Note: the PDK is modified. The flow below ran on ASAP7 with modified .lib files, in which the cells' delays, pin capacitances and power were randomly rescaled. The results are therefore not those of the original ASAP7. The other PDK files (.lef, .gds, wire RC) are unchanged.

File: config.mk
export PLATFORM = asap7
export DESIGN_NAME = uart_tx_flat
export DESIGN_NICKNAME = d
export VERILOG_FILES = /design/src/rtl/uart_tx_if.sv /design/src/rtl/uart_tx.sv /design/src/flat_wrapper.sv
export SDC_FILE = /design/constraint.sdc
export NUM_CORES = 1
export LEC_CHECK = 0
export ABC_AREA = 1
export BUFFER_PORTS_ARGS = -buffer_cell BUFx4_ASAP7_75t_R
export CAP_MARGIN = 20
export CORE_ASPECT_RATIO = 0.75
export CORE_MARGIN = 3
export CORE_UTILIZATION = 63
export CORNER = TC
export DETAILED_ROUTE_END_ITERATION = 6
export GPL_TIMING_DRIVEN = 1
export PLACE_DENSITY = 0.84
export SKIP_CTS_REPAIR_TIMING = 1
export SYNTH_ARGS = -nofsm -noshare
export SYNTH_HDL_FRONTEND = slang
export SYNTH_SLANG_ARGS = --single-unit
export TC_NLDM_LIB_FILES = /design/modified/asap7sc7p5t_AO_RVT_TT_nldm_211120.lib /design/modified/asap7sc7p5t_INVBUF_RVT_TT_nldm_220122.lib /design/modified/asap7sc7p5t_OA_RVT_TT_nldm_211120.lib /design/modified/asap7sc7p5t_SIMPLE_RVT_TT_nldm_211120.lib /design/modified/asap7sc7p5t_SEQ_RVT_TT_nldm_220123.lib
File: constraint.sdc
# times in ps, capacitances in fF
create_clock -name clk -period 400 [get_ports clk]
set_input_delay 20 -clock clk [delete_from_list [all_inputs] [get_ports clk]]
set_output_delay 20 -clock clk [all_outputs]
set_load 10 [all_outputs]
File: src/rtl/uart_tx_if.sv
// Byte-in / serial-out handshake bundle for the UART transmitter.
interface uart_tx_if;
  logic       baud_tick;
  logic [7:0] tx_data;
  logic       tx_valid;
  logic       tx_ready;
  logic       tx;
  logic       busy;
  logic       frame_done;

  // Producer side: supplies bytes and the bit-rate strobe, watches the line.
  modport master (
    output baud_tick,
    output tx_data,
    output tx_valid,
    input  tx_ready,
    input  tx,
    input  busy,
    input  frame_done
  );

  // Transmitter side.
  modport slave (
    input  baud_tick,
    input  tx_data,
    input  tx_valid,
    output tx_ready,
    output tx,
    output busy,
    output frame_done
  );
endinterface

File: src/rtl/uart_tx.sv
// UART transmitter: one-byte holding register feeding a start/data/parity/stop
// frame shifter. All state advances only on baud_tick edges; outputs are flops.
module uart_tx #(
  parameter bit          PARITY_EN  = 1'b0,
  parameter bit          PARITY_ODD = 1'b0,
  parameter int unsigned STOP_BITS  = 1
) (
  input logic     clk,
  input logic     reset,
  uart_tx_if.slave bus
);

  typedef enum logic [2:0] {
    StIdle,
    StStart,
    StData,
    StParity,
    StStop
  } state_e;

  localparam logic StopLast = 1'(STOP_BITS - 1);

  state_e     state_q, state_d;
  logic [7:0] hold_q, hold_d;
  logic       hold_full_q, hold_full_d;
  logic [7:0] shift_q, shift_d;
  logic [2:0] bit_cnt_q, bit_cnt_d;
  logic       stop_cnt_q, stop_cnt_d;
  logic       parity_q, parity_d;
  logic       tx_q, tx_d;
  logic       busy_q, busy_d;
  logic       frame_done_q, frame_done_d;
  logic       load;

  // Next-state: byte acceptance, frame sequencing and hold-to-shifter transfer.
  always_comb begin
    state_d      = state_q;
    hold_d       = hold_q;
    hold_full_d  = hold_full_q;
    shift_d      = shift_q;
    bit_cnt_d    = bit_cnt_q;
    stop_cnt_d   = stop_cnt_q;
    parity_d     = parity_q;
    tx_d         = tx_q;
    frame_done_d = 1'b0;
    load         = 1'b0;

    // A full holding register ignores tx_valid, so accept and load never coincide.
    if (bus.tx_valid && !hold_full_q) begin
      hold_d      = bus.tx_data;
      hold_full_d = 1'b1;
    end

    if (bus.baud_tick) begin
      unique case (state_q)
        StIdle: begin
          if (hold_full_q) load = 1'b1;
        end
        StStart: begin
          state_d   = StData;
          tx_d      = shift_q[0];
          shift_d   = {1'b0, shift_q[7:1]};
          bit_cnt_d = 3'd0;
        end
        StData: begin
          bit_cnt_d = bit_cnt_q + 3'd1;
          if (bit_cnt_q == 3'd7) begin
            if (PARITY_EN) begin
              state_d = StParity;
              tx_d    = parity_q;
            end else begin
              state_d    = StStop;
              tx_d       = 1'b1;
              stop_cnt_d = 1'b0;
            end
          end else begin
            tx_d    = shift_q[0];
            shift_d = {1'b0, shift_q[7:1]};
          end
        end
        StParity: begin
          state_d    = StStop;
          tx_d       = 1'b1;
          stop_cnt_d = 1'b0;
        end
        StStop: begin
          if (stop_cnt_q == StopLast) begin
            frame_done_d = 1'b1;
            // A waiting byte starts immediately, with no idle bit in between.
            if (hold_full_q) begin
              load = 1'b1;
            end else begin
              state_d = StIdle;
              tx_d    = 1'b1;
            end
          end else begin
            stop_cnt_d = stop_cnt_q + 1'b1;
          end
        end
        default: begin
          state_d = StIdle;
          tx_d    = 1'b1;
        end
      endcase
    end

    // Parity is captured with the byte since the shifter is consumed bit by bit.
    if (load) begin
      state_d     = StStart;
      tx_d        = 1'b0;
      shift_d     = hold_q;
      parity_d    = (^hold_q) ^ PARITY_ODD;
      hold_full_d = 1'b0;
    end

    busy_d = (state_d != StIdle);
  end

  // State and output registers, asynchronously cleared to an idle-high line.
  always_ff @(posedge clk or posedge reset) begin
    if (reset) begin
      state_q      <= StIdle;
      hold_q       <= 8'h00;
      hold_full_q  <= 1'b0;
      shift_q      <= 8'h00;
      bit_cnt_q    <= 3'd0;
      stop_cnt_q   <= 1'b0;
      parity_q     <= 1'b0;
      tx_q         <= 1'b1;
      busy_q       <= 1'b0;
      frame_done_q <= 1'b0;
    end else begin
      state_q      <= state_d;
      hold_q       <= hold_d;
      hold_full_q  <= hold_full_d;
      shift_q      <= shift_d;
      bit_cnt_q    <= bit_cnt_d;
      stop_cnt_q   <= stop_cnt_d;
      parity_q     <= parity_d;
      tx_q         <= tx_d;
      busy_q       <= busy_d;
      frame_done_q <= frame_done_d;
    end
  end

  assign bus.tx         = tx_q;
  assign bus.busy       = busy_q;
  assign bus.frame_done = frame_done_q;
  assign bus.tx_ready   = ~hold_full_q;

endmodule

File: src/flat_wrapper.sv
// flat-port wrapper written by rule: the top's interface ports become plain ports
module uart_tx_flat 
#(
  parameter bit          PARITY_EN  = 1'b0,
  parameter bit          PARITY_ODD = 1'b0,
  parameter int unsigned STOP_BITS  = 1
)
  (clk, reset, bus_baud_tick, bus_tx_data, bus_tx_valid, bus_tx_ready, bus_tx, bus_busy, bus_frame_done);
  uart_tx_if bus_i ();
  input logic clk;
  input logic reset;
  input wire logic [$bits(bus_i.baud_tick)-1:0] bus_baud_tick;
  input wire logic [$bits(bus_i.tx_data)-1:0] bus_tx_data;
  input wire logic [$bits(bus_i.tx_valid)-1:0] bus_tx_valid;
  output wire logic [$bits(bus_i.tx_ready)-1:0] bus_tx_ready;
  output wire logic [$bits(bus_i.tx)-1:0] bus_tx;
  output wire logic [$bits(bus_i.busy)-1:0] bus_busy;
  output wire logic [$bits(bus_i.frame_done)-1:0] bus_frame_done;
  assign bus_i.baud_tick = bus_baud_tick;
  assign bus_i.tx_data = bus_tx_data;
  assign bus_i.tx_valid = bus_tx_valid;
  assign bus_tx_ready = bus_i.tx_ready;
  assign bus_tx = bus_i.tx;
  assign bus_busy = bus_i.busy;
  assign bus_frame_done = bus_i.frame_done;
  uart_tx #(.PARITY_EN(PARITY_EN), .PARITY_ODD(PARITY_ODD), .STOP_BITS(STOP_BITS)) u_core (.clk(clk), .reset(reset), .bus(bus_i));
endmodule
File: asap7_excerpts/config.mk
# Some lines of asap7/config.mk
# A value set with ?= is a default, which the design's own settings replace.
export DONT_USE_CELLS          = *x1p*_ASAP7* *xp*_ASAP7*
export DONT_USE_CELLS          += SDF* ICG*
export IO_PLACER_H             ?= M4
export IO_PLACER_V             ?= M5
export MIN_ROUTING_LAYER       ?= M2
export MIN_CLK_ROUTING_LAYER   ?= M4
export MAX_ROUTING_LAYER       ?= M7
File: asap7_excerpts/tech.lef
# Some lines of asap7/lef/asap7_tech_1x_201209.lef
LAYER M1
  TYPE ROUTING ;
  DIRECTION VERTICAL ;
  PITCH 0.036 ;
  WIDTH 0.018 ;
END M1
LAYER M2
  TYPE ROUTING ;
  DIRECTION HORIZONTAL ;
  WIDTH 0.018 ;
  PITCH 0.045 0.036 ;
END M2
LAYER M3
  TYPE ROUTING ;
  DIRECTION VERTICAL ;
  PITCH 0.036 ;
  WIDTH 0.018 ;
END M3
LAYER M4
  TYPE ROUTING ;
  DIRECTION HORIZONTAL ;
  PITCH 0.048 ;
  WIDTH 0.024 ;
END M4
LAYER M5
  TYPE ROUTING ;
  DIRECTION VERTICAL ;
  PITCH 0.048 ;
  WIDTH 0.024 ;
END M5
LAYER M6
  TYPE ROUTING ;
  DIRECTION HORIZONTAL ;
  PITCH 0.064 ;
  WIDTH 0.032 ;
END M6
LAYER M7
  TYPE ROUTING ;
  DIRECTION VERTICAL ;
  PITCH 0.064 ;
  WIDTH 0.032 ;
  TYPE ROUTING ;
  DIRECTION VERTICAL ;
END M7
# Some lines of asap7/lef/asap7sc7p5t_28_R_1x_220121a.lef
SITE asap7sc7p5t
  CLASS CORE ;
  SIZE 0.054 BY 0.270 ;
END asap7sc7p5t
File: asap7_excerpts/setRC.tcl
# Some lines of asap7/setRC.tcl
# Resistance in kohm and capacitance in fF, per um of wire. Final timing uses extracted values instead.
set_layer_rc -layer M2 -resistance 4.62311E-02 -capacitance 1.84542E-01
set_layer_rc -layer M3 -resistance 3.63251E-02 -capacitance 1.53955E-01
set_layer_rc -layer M4 -resistance 2.03083E-02 -capacitance 1.89434E-01
set_layer_rc -layer M5 -resistance 1.93005E-02 -capacitance 1.71593E-01
set_layer_rc -layer M6 -resistance 1.18619E-02 -capacitance 1.76146E-01
set_layer_rc -layer M7 -resistance 1.25311E-02 -capacitance 1.47030E-01
set_wire_rc -signal -resistance 3.23151E-02 -capacitance 1.73323E-01
set_wire_rc -clock -resistance 5.13971E-02 -capacitance 1.44549E-01
File: asap7_excerpts/modified/cells.lib
/* Modified .lib (not the original ASAP7 values) */
/* Excerpt of the modified library that the flow read. It holds, for a selection of cell families,
   the type with the most total area after synthesis (run 1). Some cells of the worst setup path
   after synthesis (run 1) are included. Delay tables are given for some arcs of that path, cut to
   the rows and columns near its slews and loads. Where several tables fit an arc's edges, the
   slowest sets its delay; tables that set no delay on this path are left out. The other tables are
   samples, cut to their first index points. All files have the units and conditions of the first.
   Everything else is left out. */
/* /design/modified/asap7sc7p5t_AO_RVT_TT_nldm_211120.lib (modified) */
library (asap7sc7p5t_AO_RVT_TT_nldm_211120) {
  delay_model : table_lookup;
  capacitive_load_unit (1,ff);
  leakage_power_unit : "1pW";
  time_unit : "1ps";
  voltage_unit : "1V";
  nom_voltage : 0.7;
  lu_table_template (delay_template_7x7_x1) {
    variable_1 : input_net_transition;
    variable_2 : total_output_net_capacitance;
  }
  power_lut_template (power_template_7x7_x1) {
    variable_1 : input_transition_time;
    variable_2 : total_output_net_capacitance;
  }
  cell (AOI21x1_ASAP7_75t_R) {
    area : 0.11664;
    leakage_power () {
      value : 196.786;
    }
    pin (Y) {
      direction : output;
      function : "(!A1 * !B) + (!A2 * !B)";
      timing () {
        related_pin : "B";
        timing_sense : negative_unate;
        timing_type : combinational;
        when : "(A1 * !A2)";
        cell_fall (delay_template_7x7_x1) {
          index_1 ("10, 20, 40");
          index_2 ("2.88, 5.76");
          values ( \
            "14.2182, 21.547", \
            "17.6622, 25.0041", \
            "23.6222, 32.4109" \
          );
        }
      }
      internal_power () {
        related_pin : "B";
        when : "(!A1 * !A2)";
        rise_power (power_template_7x7_x1) {
          index_1 ("5, 10, 20");
          index_2 ("0.36, 0.72");
          values ( \
            "0.352583, 0.35807", \
            "0.344598, 0.351421", \
            "0.344233, 0.344149" \
          );
        }
      }
    }
    pin (A1) {
      direction : input;
      capacitance : 1.16815;
    }
    pin (A2) {
      direction : input;
      capacitance : 1.01145;
    }
    pin (B) {
      direction : input;
      capacitance : 1.19109;
    }
  }
}
/* /design/modified/asap7sc7p5t_INVBUF_RVT_TT_nldm_220122.lib (modified) */
library (asap7sc7p5t_INVBUF_RVT_TT_nldm_211120) {
  lu_table_template (delay_template_7x7_x1) {
    variable_1 : input_net_transition;
    variable_2 : total_output_net_capacitance;
  }
  cell (BUFx6f_ASAP7_75t_R) {
    area : 0.1458;
    leakage_power () {
      value : 437.921;
    }
    pin (Y) {
      direction : output;
      function : "A";
      timing () {
        related_pin : "A";
        timing_sense : positive_unate;
        timing_type : combinational;
        cell_rise (delay_template_7x7_x1) {
          index_1 ("10, 20");
          index_2 ("5.76, 11.52, 23.04");
          values ( \
            "26.5593, 32.5639, 43.7687", \
            "31.2064, 37.1861, 48.3808" \
          );
        }
      }
    }
    pin (A) {
      direction : input;
      capacitance : 1.10664;
    }
  }
  cell (INVx1_ASAP7_75t_R) {
    area : 0.04374;
    leakage_power () {
      value : 49.1124;
    }
    pin (Y) {
      direction : output;
      function : "!A";
      timing () {
        related_pin : "A";
        timing_sense : negative_unate;
        timing_type : combinational;
        cell_rise (delay_template_7x7_x1) {
          index_1 ("40, 80, 160, 320");
          index_2 ("1.44, 2.88, 5.76");
          values ( \
            "21.1126, 28.8008, 40.7611", \
            "28.6858, 39.5155, 55.406", \
            "39.0708, 54.1222, 76.2662", \
            "53.0835, 73.7042, 104.909" \
          );
        }
      }
    }
    pin (A) {
      direction : input;
      capacitance : 0.51454;
    }
  }
}
/* /design/modified/asap7sc7p5t_OA_RVT_TT_nldm_211120.lib (modified) */
library (asap7sc7p5t_OA_RVT_TT_nldm_211120) {
  lu_table_template (delay_template_7x7_x1) {
    variable_1 : input_net_transition;
    variable_2 : total_output_net_capacitance;
  }
  cell (OAI21x1_ASAP7_75t_R) {
    area : 0.11664;
    leakage_power () {
      value : 180.71;
    }
    pin (Y) {
      direction : output;
      function : "(!A1 * !A2) + (!B)";
      timing () {
        related_pin : "A1";
        timing_sense : negative_unate;
        timing_type : combinational;
        cell_rise (delay_template_7x7_x1) {
          index_1 ("5, 10");
          index_2 ("0.72, 1.44, 2.88");
          values ( \
            "12.8112, 16.3449, 23.3581", \
            "14.6923, 18.2615, 25.3189" \
          );
        }
      }
    }
    pin (A1) {
      direction : input;
      capacitance : 0.878796;
    }
    pin (A2) {
      direction : input;
      capacitance : 0.752473;
    }
    pin (B) {
      direction : input;
      capacitance : 0.988045;
    }
  }
}
/* /design/modified/asap7sc7p5t_SIMPLE_RVT_TT_nldm_211120.lib (modified) */
library (asap7sc7p5t_SIMPLE_RVT_TT_nldm_211120) {
  lu_table_template (delay_template_7x7_x1) {
    variable_1 : input_net_transition;
    variable_2 : total_output_net_capacitance;
  }
  power_lut_template (power_template_7x7_x1) {
    variable_1 : input_transition_time;
    variable_2 : total_output_net_capacitance;
  }
  cell (AND2x2_ASAP7_75t_R) {
    area : 0.08748;
    leakage_power () {
      value : 226.177;
    }
    pin (Y) {
      direction : output;
      function : "(A * B)";
      timing () {
        related_pin : "B";
        timing_sense : positive_unate;
        timing_type : combinational;
        cell_fall (delay_template_7x7_x1) {
          index_1 ("20, 40");
          index_2 ("1.44, 2.88, 5.76");
          values ( \
            "18.5231, 20.8726, 24.9079", \
            "23.4328, 25.8638, 29.8866" \
          );
        }
      }
      internal_power () {
        related_pin : "B";
        rise_power (power_template_7x7_x1) {
          index_1 ("5, 10");
          index_2 ("1.44, 2.88, 5.76");
          values ( \
            "0.168093, 0.175703, 0.183495", \
            "0.164846, 0.172373, 0.180344" \
          );
        }
      }
    }
    pin (A) {
      direction : input;
      capacitance : 0.405994;
    }
    pin (B) {
      direction : input;
      capacitance : 0.44211;
    }
  }
  cell (NAND2x1_ASAP7_75t_R) {
    area : 0.08748;
    leakage_power () {
      value : 126.817;
    }
    pin (Y) {
      direction : output;
      function : "(!A) + (!B)";
      timing () {
        related_pin : "A";
        timing_sense : negative_unate;
        timing_type : combinational;
        cell_rise (delay_template_7x7_x1) {
          index_1 ("5, 10");
          index_2 ("0.72, 1.44, 2.88");
          values ( \
            "14.4242, 18.5444, 26.5807", \
            "16.8086, 21.0641, 29.0735" \
          );
        }
      }
    }
    pin (A) {
      direction : input;
      capacitance : 0.960478;
    }
    pin (B) {
      direction : input;
      capacitance : 0.960621;
    }
  }
  cell (NOR2x2_ASAP7_75t_R) {
    area : 0.1458;
    leakage_power () {
      value : 175.615;
    }
    pin (Y) {
      direction : output;
      function : "(!A * !B)";
      timing () {
        related_pin : "B";
        timing_sense : negative_unate;
        timing_type : combinational;
        cell_rise (delay_template_7x7_x1) {
          index_1 ("10, 20, 40");
          index_2 ("1.44, 2.88");
          values ( \
            "10.6822, 13.9033", \
            "13.4225, 17.2908", \
            "17.0885, 22.1354" \
          );
        }
      }
    }
    pin (A) {
      direction : input;
      capacitance : 2.27833;
    }
    pin (B) {
      direction : input;
      capacitance : 2.41998;
    }
  }
  cell (OR3x1_ASAP7_75t_R) {
    area : 0.08748;
    leakage_power () {
      value : 163.986;
    }
    pin (Y) {
      direction : output;
      function : "(A) + (B) + (C)";
      timing () {
        related_pin : "A";
        timing_sense : positive_unate;
        timing_type : combinational;
        cell_rise (delay_template_7x7_x1) {
          index_1 ("5, 10");
          index_2 ("0.72, 1.44, 2.88");
          values ( \
            "13.7038, 16.8559, 22.8461", \
            "15.4298, 18.5759, 24.5756" \
          );
        }
      }
    }
    pin (A) {
      direction : input;
      capacitance : 0.561934;
    }
    pin (B) {
      direction : input;
      capacitance : 0.525409;
    }
    pin (C) {
      direction : input;
      capacitance : 0.525681;
    }
  }
  cell (TIEHIx1_ASAP7_75t_R) {
    area : 0.04374;
    leakage_power () {
      value : 1.18372;
    }
    pin (H) {
      direction : output;
      function : "1";
    }
  }
  cell (XOR2x2_ASAP7_75t_R) {
    area : 0.16038;
    leakage_power () {
      value : 392.444;
    }
    pin (Y) {
      direction : output;
      function : "(A * !B) + (!A * B)";
      timing () {
        related_pin : "A";
        timing_sense : positive_unate;
        timing_type : combinational;
        when : "!B";
        cell_rise (delay_template_7x7_x1) {
          index_1 ("5, 10, 20");
          index_2 ("1.44, 2.88");
          values ( \
            "19.0378, 22.2665", \
            "20.0348, 23.2613", \
            "21.8833, 25.0948" \
          );
        }
      }
    }
    pin (A) {
      direction : input;
      capacitance : 1.05896;
    }
    pin (B) {
      direction : input;
      capacitance : 1.11784;
    }
  }
}
/* /design/modified/asap7sc7p5t_SEQ_RVT_TT_nldm_220123.lib (modified) */
library (asap7sc7p5t_SEQ_RVT_TT_nldm_220123) {
  lu_table_template (delay_template_7x7) {
    variable_1 : input_net_transition;
    variable_2 : total_output_net_capacitance;
  }
  power_lut_template (passive_power_template_7x1) {
    variable_1 : input_transition_time;
  }
  cell (DFFASRHQNx1_ASAP7_75t_R) {
    area : 0.37908;
    leakage_power () {
      value : 323.182;
    }
    pin (QN) {
      direction : output;
      function : "IQN";
      timing () {
        related_pin : "CLK";
        timing_sense : non_unate;
        timing_type : rising_edge;
        cell_fall (delay_template_7x7) {
          index_1 ("5, 10");
          index_2 ("2.88, 5.76, 11.52");
          values ( \
            "80.6593, 96.7744, 122.712", \
            "82.7345, 98.8494, 124.793" \
          );
        }
      }
    }
    pin (CLK) {
      direction : input;
      capacitance : 0.416609;
      internal_power () {
        when : "(!D * !RESETN * !SETN * !QN)";
        rise_power (passive_power_template_7x1) {
          index_1 ("5, 10, 20");
          values ( \
            "0.37649, 0.372392, 0.365511" \
          );
        }
      }
    }
    pin (D) {
      direction : input;
      capacitance : 0.505511;
    }
    pin (RESETN) {
      direction : input;
      capacitance : 0.665811;
    }
    pin (SETN) {
      direction : input;
      capacitance : 0.971505;
    }
    ff (IQN,IQNN) {
      clear : "!SETN";
      clocked_on : "CLK";
      next_state : "!D";
      preset : "!RESETN";
    }
  }
}
The following results are with the modified .lib, not the original.
# ---- Word-level counts from Yosys, hierarchy flattened
# Cells that the tools add are included.
dict set report classes {
  add_sub_neg 2
  n_eq_ne 10
  mux 29
  n_bitwise 1
  n_reduce_logical 13
}
# op count
set op_table {}
lappend op_table {{$mux W8} 3}
lappend op_table {{$pmux W8 S2} 1}
lappend op_table {{$mux W1} 15}
lappend op_table {{$mux W3} 5}
lappend op_table {{$pmux W3 S5} 1}
lappend op_table {{$reduce_bool A3 Y1} 3}
lappend op_table {{$eq A3 B2 Y1 const B} 2}
lappend op_table {{$eq A3 B3 Y1 const B} 2}
lappend op_table {{$ne A3 B3 Y1 const B} 2}
lappend op_table {{$pmux W3 S2} 1}
lappend op_table {{$reduce_and A3 Y1} 2}
lappend op_table {{$reduce_bool A2 Y1} 3}
lappend op_table {{$ne A2 B1 Y1 const B} 2}
lappend op_table {{$pmux W1 S4} 1}
lappend op_table {{$reduce_and A4 Y1} 1}
lappend op_table {{$add A3 B1 Y3 const B} 1}
lappend op_table {{$eq A3 B1 Y1 const B} 1}
lappend op_table {{$logic_not A3 Y1} 1}
lappend op_table {{$ne A3 B2 Y1 const B} 1}
lappend op_table {{$pmux W1 S3} 1}
lappend op_table {{$pmux W1 S2} 1}
lappend op_table {{$reduce_and A2 Y1} 1}
lappend op_table {{$add A1 B1 Y1 const B} 1}
lappend op_table {{$logic_and A1 B1 Y1} 1}
lappend op_table {{other kinds (2)} 2}
dict set report totals {
  regBits 27
  input_bits 12
  elab_cells 64
}

# ---- Longest topological paths before layout
# Gate-level depths: netlist (run 1).
dict set report logic_depth {
  word_depth 6
  mapped_depth 8
}

# ---- Worst setup path before layout (run 1)
# No wires, ideal clock.
dict set report synth_timing {
  path_type {reg-to-reg}
  from {reg u_core.hold_full_q}
  to {reg u_core.shift_q[0]}
  setup_time_ps 22.6
  arrival_ps 299.0
  required_time_ps 377.4
  path_slack_ps 78.4
  stages_incl_launch_ff 8
  synth_period_minus_slack_ps 321.6
  cell_sequence {DFFASRHQNx1 INVx1 AND3x1 BUFx6f BUFx12f AOI21x1 AND2x2 NOR2x2}
}
dict set report synth_between {
  elab_chain_len 6
  word_cells_on_any_way 9
  classes_between {eq/ne (1); mux (5); reduce/logical (3)}
}
# item line_no
set synth_rtl {}
lappend synth_rtl {{start: declaration} uart_tx.sv:25} ;# logic hold_full_q, hold_full_d;
lappend synth_rtl {{start signal: assignment} uart_tx.sv:135} ;# hold_full_q <= hold_full_d;
lappend synth_rtl {{$mux W1 *} {uart_tx.sv:57, uart_tx.sv:90}}
lappend synth_rtl {{$mux W1} uart_tx.sv:87} ;# if (stop_cnt_q == StopLast) begin
lappend synth_rtl {{$pmux W1 S2 *} uart_tx.sv:55} ;# unique case (state_q)
lappend synth_rtl {{$mux W1 *} uart_tx.sv:54} ;# if (bus.baud_tick) begin
lappend synth_rtl {{$ne A3 B2 Y1 (no line), or another cell as far along} n/a}
lappend synth_rtl {{$reduce_and A3 Y1 (no line)} n/a}
lappend synth_rtl {{end signal: assignment} uart_tx.sv:136} ;# shift_q <= shift_d;
lappend synth_rtl {{end: declaration} uart_tx.sv:26} ;# logic [7:0] shift_q, shift_d;
# Mark *: on every way between the ends. The rest lies on a longest branch, timed or not.
# A chain may end at the register's enable or synchronous reset.

# ---- Worst setup path in the final report (run 1)
dict set report layout_timing {
  from {reg u_core.state_q[1]}
  to {reg u_core.busy_q, in the netlist u_core.bus.busy}
}
dict set report layout_between {
  elab_chain_len 6
  word_cells_on_any_way 14
  classes_between {eq/ne (4); mux (8); reduce/logical (2)}
}
# item line_no
set layout_rtl {}
lappend layout_rtl {{start: declaration} uart_tx.sv:23} ;# state_e state_q, state_d;
lappend layout_rtl {{start signal: assignment} uart_tx.sv:122} ;# state_q <= StIdle;
lappend layout_rtl {{start signal: assignment} uart_tx.sv:133} ;# state_q <= state_d;
lappend layout_rtl {{$mux W3} uart_tx.sv:90} ;# if (hold_full_q) begin
lappend layout_rtl {{$mux W3} uart_tx.sv:87}
lappend layout_rtl {{$pmux W3 S5} uart_tx.sv:55}
lappend layout_rtl {{$mux W3} uart_tx.sv:54}
lappend layout_rtl {{$mux W3 *} uart_tx.sv:108} ;# if (load) begin
lappend layout_rtl {{$reduce_bool A3 Y1 *} uart_tx.sv:116} ;# busy_d = (state_d != StIdle);
lappend layout_rtl {{via u_core.busy_d} uart_tx.sv:31} ;# logic busy_q, busy_d;
lappend layout_rtl {{end signal: assignment} uart_tx.sv:141} ;# busy_q <= busy_d;
lappend layout_rtl {{end: declaration} uart_tx.sv:31}
# The timed path passes the listed nets; every way through them passes the cells marked *.

# ---- The excerpt's cells in the synthesized netlist (run 1)
# cell_type count area_um2
set synth_cells_by_type {}
lappend synth_cells_by_type {DFFASRHQNx1 26 9.856}
lappend synth_cells_by_type {AND2x2 21 1.837}
lappend synth_cells_by_type {AOI21x1 13 1.516}
lappend synth_cells_by_type {INVx1 30 1.312}
lappend synth_cells_by_type {NOR2x2 7 1.021}
lappend synth_cells_by_type {OAI21x1 5 0.583}
lappend synth_cells_by_type {NAND2x1 5 0.437}
lappend synth_cells_by_type {BUFx6f 2 0.292}
lappend synth_cells_by_type {OR3x1 2 0.175}
lappend synth_cells_by_type {XOR2x2 1 0.160}
lappend synth_cells_by_type {TIEHIx1 1 0.044}
lappend synth_cells_by_type {{other types (8)} 47 4.316}
lappend synth_cells_by_type {total 160 21.549}

# ---- Cell delays on the worst setup path before layout (run 1)
# No wires, ideal clock.
dict set report synth_path_start {
  path_type {reg-to-reg}
  launch_clock_arrival_ps 0.0
}
# cell_type pins edges input_slew_ps fanout load_cap_fF cell_delay_ps
set synth_path_arcs {}
lappend synth_path_arcs {DFFASRHQNx1 {CLK -> QN} {rise -> fall} 0.0 3 11.01 118.3}
lappend synth_path_arcs {INVx1 {A -> Y} {fall -> rise} 106.5 4 2.71 42.9}
lappend synth_path_arcs {AND3x1 {B -> Y} {rise -> rise} 50.2 1 1.11 25.7}
lappend synth_path_arcs {BUFx6f {A -> Y} {rise -> rise} 12.9 5 6.27 28.4}
lappend synth_path_arcs {BUFx12f {A -> Y} {rise -> rise} 19.1 10 10.86 31.3}
lappend synth_path_arcs {AOI21x1 {B -> Y} {rise -> fall} 19.2 8 3.67 19.4}
lappend synth_path_arcs {AND2x2 {B -> Y} {fall -> fall} 37.1 1 2.41 24.3}
lappend synth_path_arcs {NOR2x2 {B -> Y} {fall -> rise} 10.4 1 0.51 8.7}
dict set report synth_capture {
  arrival_ps 299.0
  required_time_ps 377.4
  path_slack_ps 78.4
}

The following results are with the modified .lib, not the original.
==> results of run 1 <==
==> cells by family (layout without fill, tap and decap cells) <==
group / Yosys count / in the layout / synth area share (%)
and+or+nand+nor: 64 / 64 / 28.1
buffers and inverters: 36 / 79 / 9.61
AOI/OAI and AO/OA: 32 / 32 / 15.6
DFF: 26 / 26 / 45.7
other: 1 / 26 / 0.203
xor gates and xnor gates: 1 / 1 / 0.744
==> cell usage after synthesis <==
master	count
BUFx6f	2
OA21x2	2
TIEHIx1	1
NOR2x2	7
AND2x4	1
AND3x1	18
NAND2x1	5
AO21x1	12
OAI21x1	5
NOR2x1	10
OR3x1	2
INVx2	1
AND2x2	21
AOI21x1	13
XOR2x2	1
INVx1	30
DFFASRHQNx1	26
BUFx2	2
BUFx12f	1
==> worst paths after layout <==
| kind | start | endpoint | slack [ps] | depth (start not counted) |
|---|---|---|---|---|
| worst max-delay path | u_core.state_q[1] | u_core.bus.busy | 96 | 6 |
| worst min-delay path | reset | u_core.hold_q[3] | 11 | 4 |
| worst max register to register | u_core.state_q[1] | u_core.bus.busy | 96 | 6 |
| worst min register to register | u_core.shift_q[0] | u_core.shift_q[0] | 73 | 2 |
| max in group asynchronous | reset | u_core.bus.tx | 318 | 4 |
| min in group clk | bus_baud_tick | u_core.state_q[1] | 18 | 4 |
==> tightest hold or removal path, stage by stage <==
cell   delay, ps
BUFx2         21
BUFx4         35
INVx1         10
BUFx3         55
==> routing by layer <==
layer | wire (microns) | GRT usage [%] | vias to the layer above | part of all wire [%]
M1 | - | - | 604 | -
M3 | 224 | 5.77 | 143 | 48
M6 | 0 | 0 | 0 | 0
M7 | 0 | 0 | - | 0
M2 | 168 | 7.92 | 877 | 36
M4 | 50 | 1.23 | 16 | 11
M5 | 23 | 1.14 | 0 | 4.9
==> cell type report <==
class / instances / area, sq um
multi-input combinational: 97 / 9.58
clock inverter: 1 / 0.0729
inverter: 31 / 1.37
tie: 26 / 1.14
clock buffer: 3 / 0.219
tap: 34 / 0.991
fill: 121 / 3.83
sequential: 26 / 9.86
timing repair buffer: 44 / 3.67
==> stage by stage <==
step                      utilization [%]  worst slack (ps)  cells  hold WS (ps)
after detailed placement             80.2              99.8    231          68.5
after global routing                 87.5              88.3    262          15.0
after CTS                            81.1              98.0    235         -25.2
final                                87.5              96.3    262          11.3
after floorplan                         -              78.4    185          34.0
after global placement               80.2               106    231          68.0
==> registers in the layout (all words and copies together) (netlist names) <==
signal and cells:
u_core.bit_cnt_q 3, u_core.bus.busy 1, u_core.bus.frame_done 1, u_core.bus.tx 1
u_core.hold_full_q 1, u_core.hold_q 8, u_core.shift_q 8, u_core.state_q 3
==> power by group through the flow <==
stage / registers (mW) / logic, mW / clock network, mW
finish: 0.193 / 0.253 / 0.0292
global route: 0.195 / 0.263 / 0.0309
CTS: 0.192 / 0.241 / 0.0296
detailed placement: 0.197 / 0.241 / 0
global placement: 0.196 / 0.237 / 0
floorplan: 0.200 / 0.217 / 0
==> results.txt, run 1 <==
Crit path largest cell delay = 99 ps
Clock buffer depth = 2
Top Ports = 16
Fmax = 3290 MHz
Clock latency at the later pin of the worst-skew pair = 74 ps
Worst Tran Pin Value = 118 ps
Vias = 1640
Total Wirelength = 465 microns
Leading post-synthesis cells by cell area = DFFASRHQNx1, AND2x2, AND3x1
Power per Cell Area = 17700 nW/um^2
Initial DRC count = 53
HPWL Detailed = 300 microns
Setup crit start kind = flop
Fin crit period = 304 ps
H-tree Lvls = 1
Cells after Synth = 160
Largest net degree at the start of global routing = 27
Clk_skew = 10.3 ps
Clk slew on worst S/H paths = 62 ps
Avg WL per Cell = 1.77 microns
Clock Power Share = 6.1%
DRC viols = 0
Syn Std Cell Area = 21.5 sq um
Antenna viol nets, final = 0
Syn Area/Cell = 0.135 sq um
Yosys cell types = 19
Post-route clock period utilization = 75.9%
Vias in the first global route = 1270
Synthesis-stage register bit count = 26
RSZ-0062 raised after global routing = no
Rel. slew slack = 63.3%
Status = complete, no violations
Switching power total = 0.179 mW
Core ar. = 30.7 sq um
CP required = 453 ps
Logic pwr share = 53.3%
Grt ovf = 0
Chip width = 12.8 microns
CP max stage cell = DFFASRHQNx1
Final Slew Violations = 0
Worst Setup End Kind = flop
Fin nets = 241
Register area share after synthesis = 45.7%
Type of the most critical hold path = input pin to async pin
Total of max-cap violations = 0
Clk root buf = BUFx2
Reg power frac = 40.6%
CP arrival = 356 ps
Via density = 6.26
Hold Vio Cnt, Final = 0
N_diodes = 0
# rows = 17
Worst-path cell chain = AND2x4 -> AND3x1 -> INVx1 -> OA21x2 -> AND2x2 -> NAND2x1
Synth warnings = 1
Global-route wire length before repair = 611 microns
Full die area = 141 sq um
Critical path fanouts, max = 14
Sw Ratio = 37.7%
Port bufs = 15
Initial core utilization = 70.1%
Peak supply drop = 0.00438 V
Die span in y = 11.1 microns
TritonCTS buffer count = 3
CP delay by family, top = simple AND/OR/NAND/NOR gates
Pint = 0.296 mW
WP buf/inv = 1
Placed Area = 24.6 sq um
Final instance area = 26.9 sq um
Critical path type = flop to flop
First drt pass iteration count = 4
Yosys top cell area share = 45.7%
RePlAce Congestion = 0.497
CTS Sinks = 26
Share of layout cells above drive strength 1 = 35.5%
Tot Pwr = 0.475 mW
Commonest cells after routing, fill and taps aside = INVx1, BUFx2, DFFASRHQNx1, TIEHIx1, AND2x2
Largest area contributor in the netlist = DFFASRHQNx1
Area Growth Syn to Fin = 24.8%
Setup Total Neg Slack = 0 ps
Final setup vio count = 0
Total GRT Usage = 3.28%
CTS tree = built
Leakage = 22.8 nW
Note: power is estimated with default switching activity, not from simulation.
==> run 2: changes to the inputs <==
--- a/config.mk
+++ b/config.mk
@@ -10,11 +10,11 @@
 export CAP_MARGIN = 20
 export CORE_ASPECT_RATIO = 0.75
 export CORE_MARGIN = 3
-export CORE_UTILIZATION = 63
+export CORE_UTILIZATION = 53
 export CORNER = TC
 export DETAILED_ROUTE_END_ITERATION = 6
 export GPL_TIMING_DRIVEN = 1
-export PLACE_DENSITY = 0.84
+export PLACE_DENSITY = 0.75
 export SKIP_CTS_REPAIR_TIMING = 1
 export SYNTH_ARGS = -nofsm -noshare
 export SYNTH_HDL_FRONTEND = slang
==> constraint.sdc (replaced) <==
# times in ps, capacitances in fF
create_clock -name clk -period 250 [get_ports clk]
set_input_delay 12.5 -clock clk [delete_from_list [all_inputs] [get_ports clk]]
set_output_delay 12.5 -clock clk [all_outputs]
set_load 10 [all_outputs]
The following results are with the modified .lib, not the original.
==> results.txt, run 2 (synthesized netlist as in run 1, its figures left out) <==
Status = complete, but fails checks
Failing checks = setup timing
DR WL M3 = 199 microns (-11%)
Top Ports = 16 (unchanged)
Total GRT Usage = 3.16% (-0.13 points)
Die span in y = 11.5 microns (+4.1%)
Largest net degree at the start of global routing = 22 (-19%)
Full die area = 154 sq um (+9.1%)
Multi-input gate area = 10.1 sq um (+5.2%)
TritonCTS buffer count = 3 (unchanged)
Fillers = 185 (+53%)
Share of layout cells above drive strength 1 = 45.6% (+10 points)
# rows = 19 (+2)
Clk_skew = 7.42 ps (-2.84 ps)
Post-route clock period utilization = 104% (+28 points)
First drt pass iteration count = 2 (-2)
Global-route wire length before repair = 644 microns (+5.4%)
Worst Setup End Kind = flop
CTS Sinks = 26 (unchanged)
Via density = 5.64 (-10%)
Port bufs = 15 (unchanged)
Total Wirelength = 439 microns (-5.6%)
Initial DRC count = 28 (-47%)
Clk slew on worst S/H paths = 55 ps (-7 ps)
Biggest regs = u_core.hold_q: 8 flops, u_core.shift_q: 8 flops
Register Area = 9.86 sq um (unchanged)
Avg WL per Cell = 1.53 microns (-14%)
Antenna viol nets, final = 0 (unchanged)
Fmax = 3830 MHz (+16%)
Critical path type = flop to flop
M2 WL = 176 microns (+4.8%)
Commonest non-fill, non-tap cell in the layout = BUFx2
Initial core utilization = 57.6% (-12 points)
Chip width = 13.4 microns (+4.8%)
RePlAce Congestion = 0.525 (+5.5%)
Clock latency at the later pin of the worst-skew pair = 72 ps (-2 ps)
Setup crit start kind = flop
DRC viols = 0 (unchanged)
Top sig layer = M5
CP max stage cell = DFFASRHQNx1
WP buf/inv = 2 (+1)
HPWL Detailed = 322 microns (+7.4%)
Critical path fanouts, max = 8 (-6)
Final setup vio count = 7 (+7)
Leakage = 27.5 nW (+21%)
M4 wire len = 48 microns (-4.0%)
Fin nets = 261 (+8.3%)
Core ar. = 37.4 sq um (+22%)
Rel. slew slack = 72.9% (+9.6 points)
Worst-path cell chain = INVx1 -> AND3x2 -> INVx2 -> OAI21x1 -> AOI21x1 -> AND2x2 -> NOR2x2
Peak supply drop = 0.00842 V (+92%)
Vias in the first global route = 1330 (+4.7%)
H-tree Lvls = 1 (unchanged)
N_diodes = 0 (unchanged)
Type of the most critical hold path = input pin to flop
Total of max-cap violations = 0 (unchanged)
Crit path largest cell delay = 101 ps (+2 ps)
Hold Vio Cnt, Final = 0 (unchanged)
RSZ-0062 raised after global routing = yes
Grt ovf = 0 (unchanged)
Power per Cell Area = 28100 nW/um^2 (+59%)
Vias = 1612 (-1.7%)
CP delay by family, top = flip-flops
Area Growth Syn to Fin = 38.3%
Fin crit period = 261 ps (-42.9 ps)
Commonest cells after routing, fill and taps aside = BUFx2, INVx1, DFFASRHQNx1, TIEHIx1, AND2x2
Final WS setup = -10.8 ps (-107 ps)
Setup Total Neg Slack = -67.0 ps (-67.0 ps)
Clk root buf = BUFx2
CTS tree = built
Final Slew Violations = 0 (unchanged)
Worst Tran Pin Value = 86.7 ps (-30.9 ps)
Setup slack at placement = -0.918 ps (-101 ps)
CP arrival = 321 ps (-36 ps)
Clock buffer depth = 2 (unchanged)
CP required = 310 ps (-143 ps)
## run 2: cell count changes in the layout (fill, tap and decap cells not counted), sizes merged
cell,previous run,this run
BUF,47,67
## run 2: through the flow
| step | hold slack, ps | total power [mW] | instances | utilization [%] | cell area [sq um] |
|---|---|---|---|---|---|
| final | 11.4 | 0.838 | 286 | 79.7 | 29.8 |
| after detailed placement | 35.9 | 0.734 | 246 | 69.1 | 25.9 |
| after CTS | -55.7 | 0.776 | 250 | 69.9 | 26.1 |
| after global placement | 35.6 | 0.727 | 246 | 69.1 | 25.9 |
| after global routing | 8.25 | 0.869 | 286 | 79.7 | 29.8 |
| after floorplan | 26.5 | 0.667 | 185 | - | 22.7 |
## run 2: where the power goes
group | switching, mW | total, mW | internal, mW
Sequential | 0.0312 | 0.308 | 0.277
Combinational | 0.238 | 0.483 | 0.245
Clock | 0.0342 | 0.0466 | 0.0125
## run 2: tightest hold or removal path, stage by stage
cell and delay [ps]:
BUFx2 18, BUFx4 43, NOR2x1 16, AOI21x1 11, INVx1 9
## run 2: layer usage
metal  vias to the layer above  GRT usage [%]
M1                         644              -
M2                         866           8.32
M3                          92           5.30
M4                          10           1.28
M5                           0          0.494
M6                           0              0
M7                           -              0
## run 2: cell type report
type                            count  area share, %
Tap cell                           38           3.72
Multi-Input combinational cell     97           33.8
Clock inverter                      1          0.245
Clock buffer                        3          0.734
Tie cell                           26           3.82
Sequential cell                    26           33.1
Timing Repair Buffer               64           19.7
Inverter                           31           4.89
## run 2: final timing paths
path / slack (ps) / end / from / cells past startpoint
setup / recovery: -11 / u_core.shift_q[6] / u_core.state_q[1] / 7
hold / removal: 11 / u_core.state_q[2] / bus_baud_tick / 5
setup reg to reg: -11 / u_core.shift_q[6] / u_core.state_q[1] / 7
hold reg to reg: 73 / u_core.shift_q[0] / u_core.shift_q[0] / 2
max in group asynchronous: 149 / u_core.hold_q[7] / reset / 6
min in group asynchronous: 20 / u_core.bus.tx / reset / 5
==> run 3: changes to the inputs <==
--- a/config.mk
+++ b/config.mk
@@ -8,13 +8,16 @@
 export ABC_AREA = 1
 export BUFFER_PORTS_ARGS = -buffer_cell BUFx4_ASAP7_75t_R
 export CAP_MARGIN = 20
+export CELL_PAD_IN_SITES_DETAIL_PLACEMENT = 0
+export CELL_PAD_IN_SITES_GLOBAL_PLACEMENT = 1
 export CORE_ASPECT_RATIO = 0.75
 export CORE_MARGIN = 3
-export CORE_UTILIZATION = 53
+export CORE_UTILIZATION = 42
 export CORNER = TC
 export DETAILED_ROUTE_END_ITERATION = 6
+export GPL_ROUTABILITY_DRIVEN = 0
 export GPL_TIMING_DRIVEN = 1
-export PLACE_DENSITY = 0.75
+export PLACE_DENSITY = 0.74
 export SKIP_CTS_REPAIR_TIMING = 1
 export SYNTH_ARGS = -nofsm -noshare
 export SYNTH_HDL_FRONTEND = slang
The following results are with the modified .lib, not the original.
==> results.txt, run 3 (synthesized netlist as in run 1, its figures left out) <==
Status = complete, but fails checks
Failing checks = setup timing
Register-to-register setup slack = -15 ps (-4 ps)
Worst Setup SP = u_core.hold_full_q
Vias = 1635 (+1.4%)
Fin crit period = 265 ps (+3.89 ps)
Share of layout cells above drive strength 1 = 42.7% (-2.8 points)
Final Slew Violations = 0 (unchanged)
Vias in the first global route = 1351 (+1.6%)
WP buf/inv = 3 (+1)
Worst-path cell chain = BUFx3 -> INVx3 -> AND3x4 -> BUFx6f -> AOI21x1 -> AND2x2 -> NOR2x2
CP required = 304 ps (-6 ps)
Placed Area = 26.0 sq um (+0.45%)
Area Growth Syn to Fin = 37.0%
Hold Vio Cnt, Final = 0 (unchanged)
Multi-input gate area = 9.83 sq um (-2.5%)
Initial DRC count = 37 (+32%)
Commonest cells after routing, fill and taps aside = BUFx2, INVx1, DFFASRHQNx1, TIEHIx1, AND2x2
Type of the most critical hold path = input pin to flop
Final setup vio count = 10 (+3)
Critical path type = flop to flop
Crit path largest cell delay = 92 ps (-9 ps)
CP arrival = 319 ps (-2 ps)
Clock buffer depth = 2 (unchanged)
Clk_skew = 8.73 ps (+1.31 ps)
Worst Setup End Kind = flop
Total GRT Usage = 2.80% (-0.36 points)
Biggest regs = u_core.hold_q: 8 flops, u_core.shift_q: 8 flops
RSZ-0062 raised after global routing = yes
Setup crit start kind = flop
R2R Path Start = u_core.hold_full_q
Fillers = 277 (+50%)
Initial core utilization = 44.2% (-13 points)
Total Wirelength = 434 microns (-1.1%)
Crit Reg-Reg Endpoint = u_core.shift_q[3]
H-tree Lvls = 1 (unchanged)
CTS Sinks = 26 (unchanged)
Hold Slack = 6.89 ps (-4.48 ps)
Layout Utilization = 60.6% (-19 points)
Peak supply drop = 0.00863 V (+2.5%)
Top Ports = 16 (unchanged)
Fmax = 3780 MHz (-1.5%)
Commonest non-fill, non-tap cell in the layout = BUFx2
Total of max-cap violations = 0 (unchanged)
Antenna viol nets, final = 0 (unchanged)
CP Capture Point = u_core.shift_q[3]
Register Area = 9.86 sq um (unchanged)
TritonCTS buffer count = 3 (unchanged)
DRC viols = 0 (unchanged)
CP max stage cell = DFFASRHQNx1
Critical path fanouts, max = 8 (unchanged)
Post-route clock period utilization = 106% (+1.6 points)
Global-route wire length before repair = 653 microns (+1.4%)
Clock latency at the later pin of the worst-skew pair = 73 ps (about the same)
Largest net degree at the start of global routing = 22 (unchanged)
Cells on worst reg2reg path = 7 (unchanged)
Setup slack at placement = -0.783 ps (+0.134 ps)
HPWL Detailed = 317 microns (-1.7%)
Fin nets = 261 (unchanged)
Worst Tran Pin Value = 88.5 ps (+1.84 ps)
CP delay by family, top = flip-flops
Final instance area = 29.5 sq um (-0.93%)
Die span in y = 12.2 microns (+5.9%)
Leakage = 26.7 nW (-3.0%)
N_diodes = 0 (unchanged)
CTS tree = built
Avg WL per Cell = 1.49 microns (-3.2%)
Cell Count, Final, Fillers Out = 292 (+2.1%)
Chip width = 14.3 microns (+6.8%)
Clk root buf = BUFx2
Grt ovf = 0 (unchanged)
Rel. slew slack = 72.3% (-0.58 points)
Via density = 5.60 (-0.66%)
# rows = 22 (+3)
Crit. path cell count = 7 (unchanged)
Power per Cell Area = 27500 nW/um^2 (-2.3%)
Core ar. = 48.8 sq um (+30%)
Placed Cells = 252 (+2.4%)
First drt pass iteration count = 2 (unchanged)
Clk slew on worst S/H paths = 61 ps (+6 ps)
Final WS setup = -14.7 ps (-3.89 ps)
Full die area = 174 sq um (+13%)
Port bufs = 15 (unchanged)
[run 3: changes by cell type in the layout (fill, tap and decap cells not counted), moves of 2 or more]
cell	previous run	this run
NOR2x1	7	10
NOR2x2	10	7
INVx1	26	28
INVx2	3	1
[run 3: area by class of cell]
class,instances,area share [%]
flip-flops and latches,26,33.4
multi-input cells,97,33.3
repair buffers,64,19.3
inverters,31,4.89
well taps,44,4.35
tie cells,26,3.85
clock buffers,3,0.741
clock inverters,1,0.247
[run 3: worst reg2reg max path, delay by kind of cell, from the launching register on]
family          cells  stage delay [ps]
compound gates      1               19
buf+inv             3               77
simple gates        3               58
flops               1               92
[run 3: report_power, final]
| group | leakage, nW | switching (mW) | internal [mW] | total, mW |
|---|---|---|---|---|
| clock | 0.293 | 0.0345 | 0.0125 | 0.0470 |
| sequential | 5.02 | 0.0302 | 0.277 | 0.307 |
| combinational | 21.4 | 0.226 | 0.231 | 0.457 |
| total | 26.7 | 0.291 | 0.520 | 0.811 |
[run 3: per-layer routing]
metal / GRT usage, % / vias to the layer above / routed length [microns]
M7: 0 / - / 0
M6: 0 / 0 / 0
M5: 0.806 / 0 / 10
M4: 1.04 / 7 / 27
M3: 4.41 / 65 / 188
M2: 7.39 / 919 / 208
M1: - / 644 / -
[run 3: worst min path at each step]
stage,from,depth (start not counted),slack (ps),end
3_3_place_gp,reset,2,35,u_core.bit_cnt_q[2]
3_5_place_dp,reset,2,36,u_core.bus.frame_done
2_1_floorplan,bus_tx_data[0],2,27,u_core.hold_q[0]
6_report,bus_tx_valid,4,7,u_core.hold_full_q
4_1_cts,reset,2,-57,u_core.bit_cnt_q[2]
5_1_grt,bus_tx_valid,4,5,u_core.hold_full_q
[run 3: per-stage QoR]
step                setup TNS (ps)  total power [mW]
floorplan                     -881             0.667
global placement                 0             0.724
detailed placement           -1.36             0.729
CTS                          -95.8             0.772
global route                  -211             0.840
finish                        -117             0.811
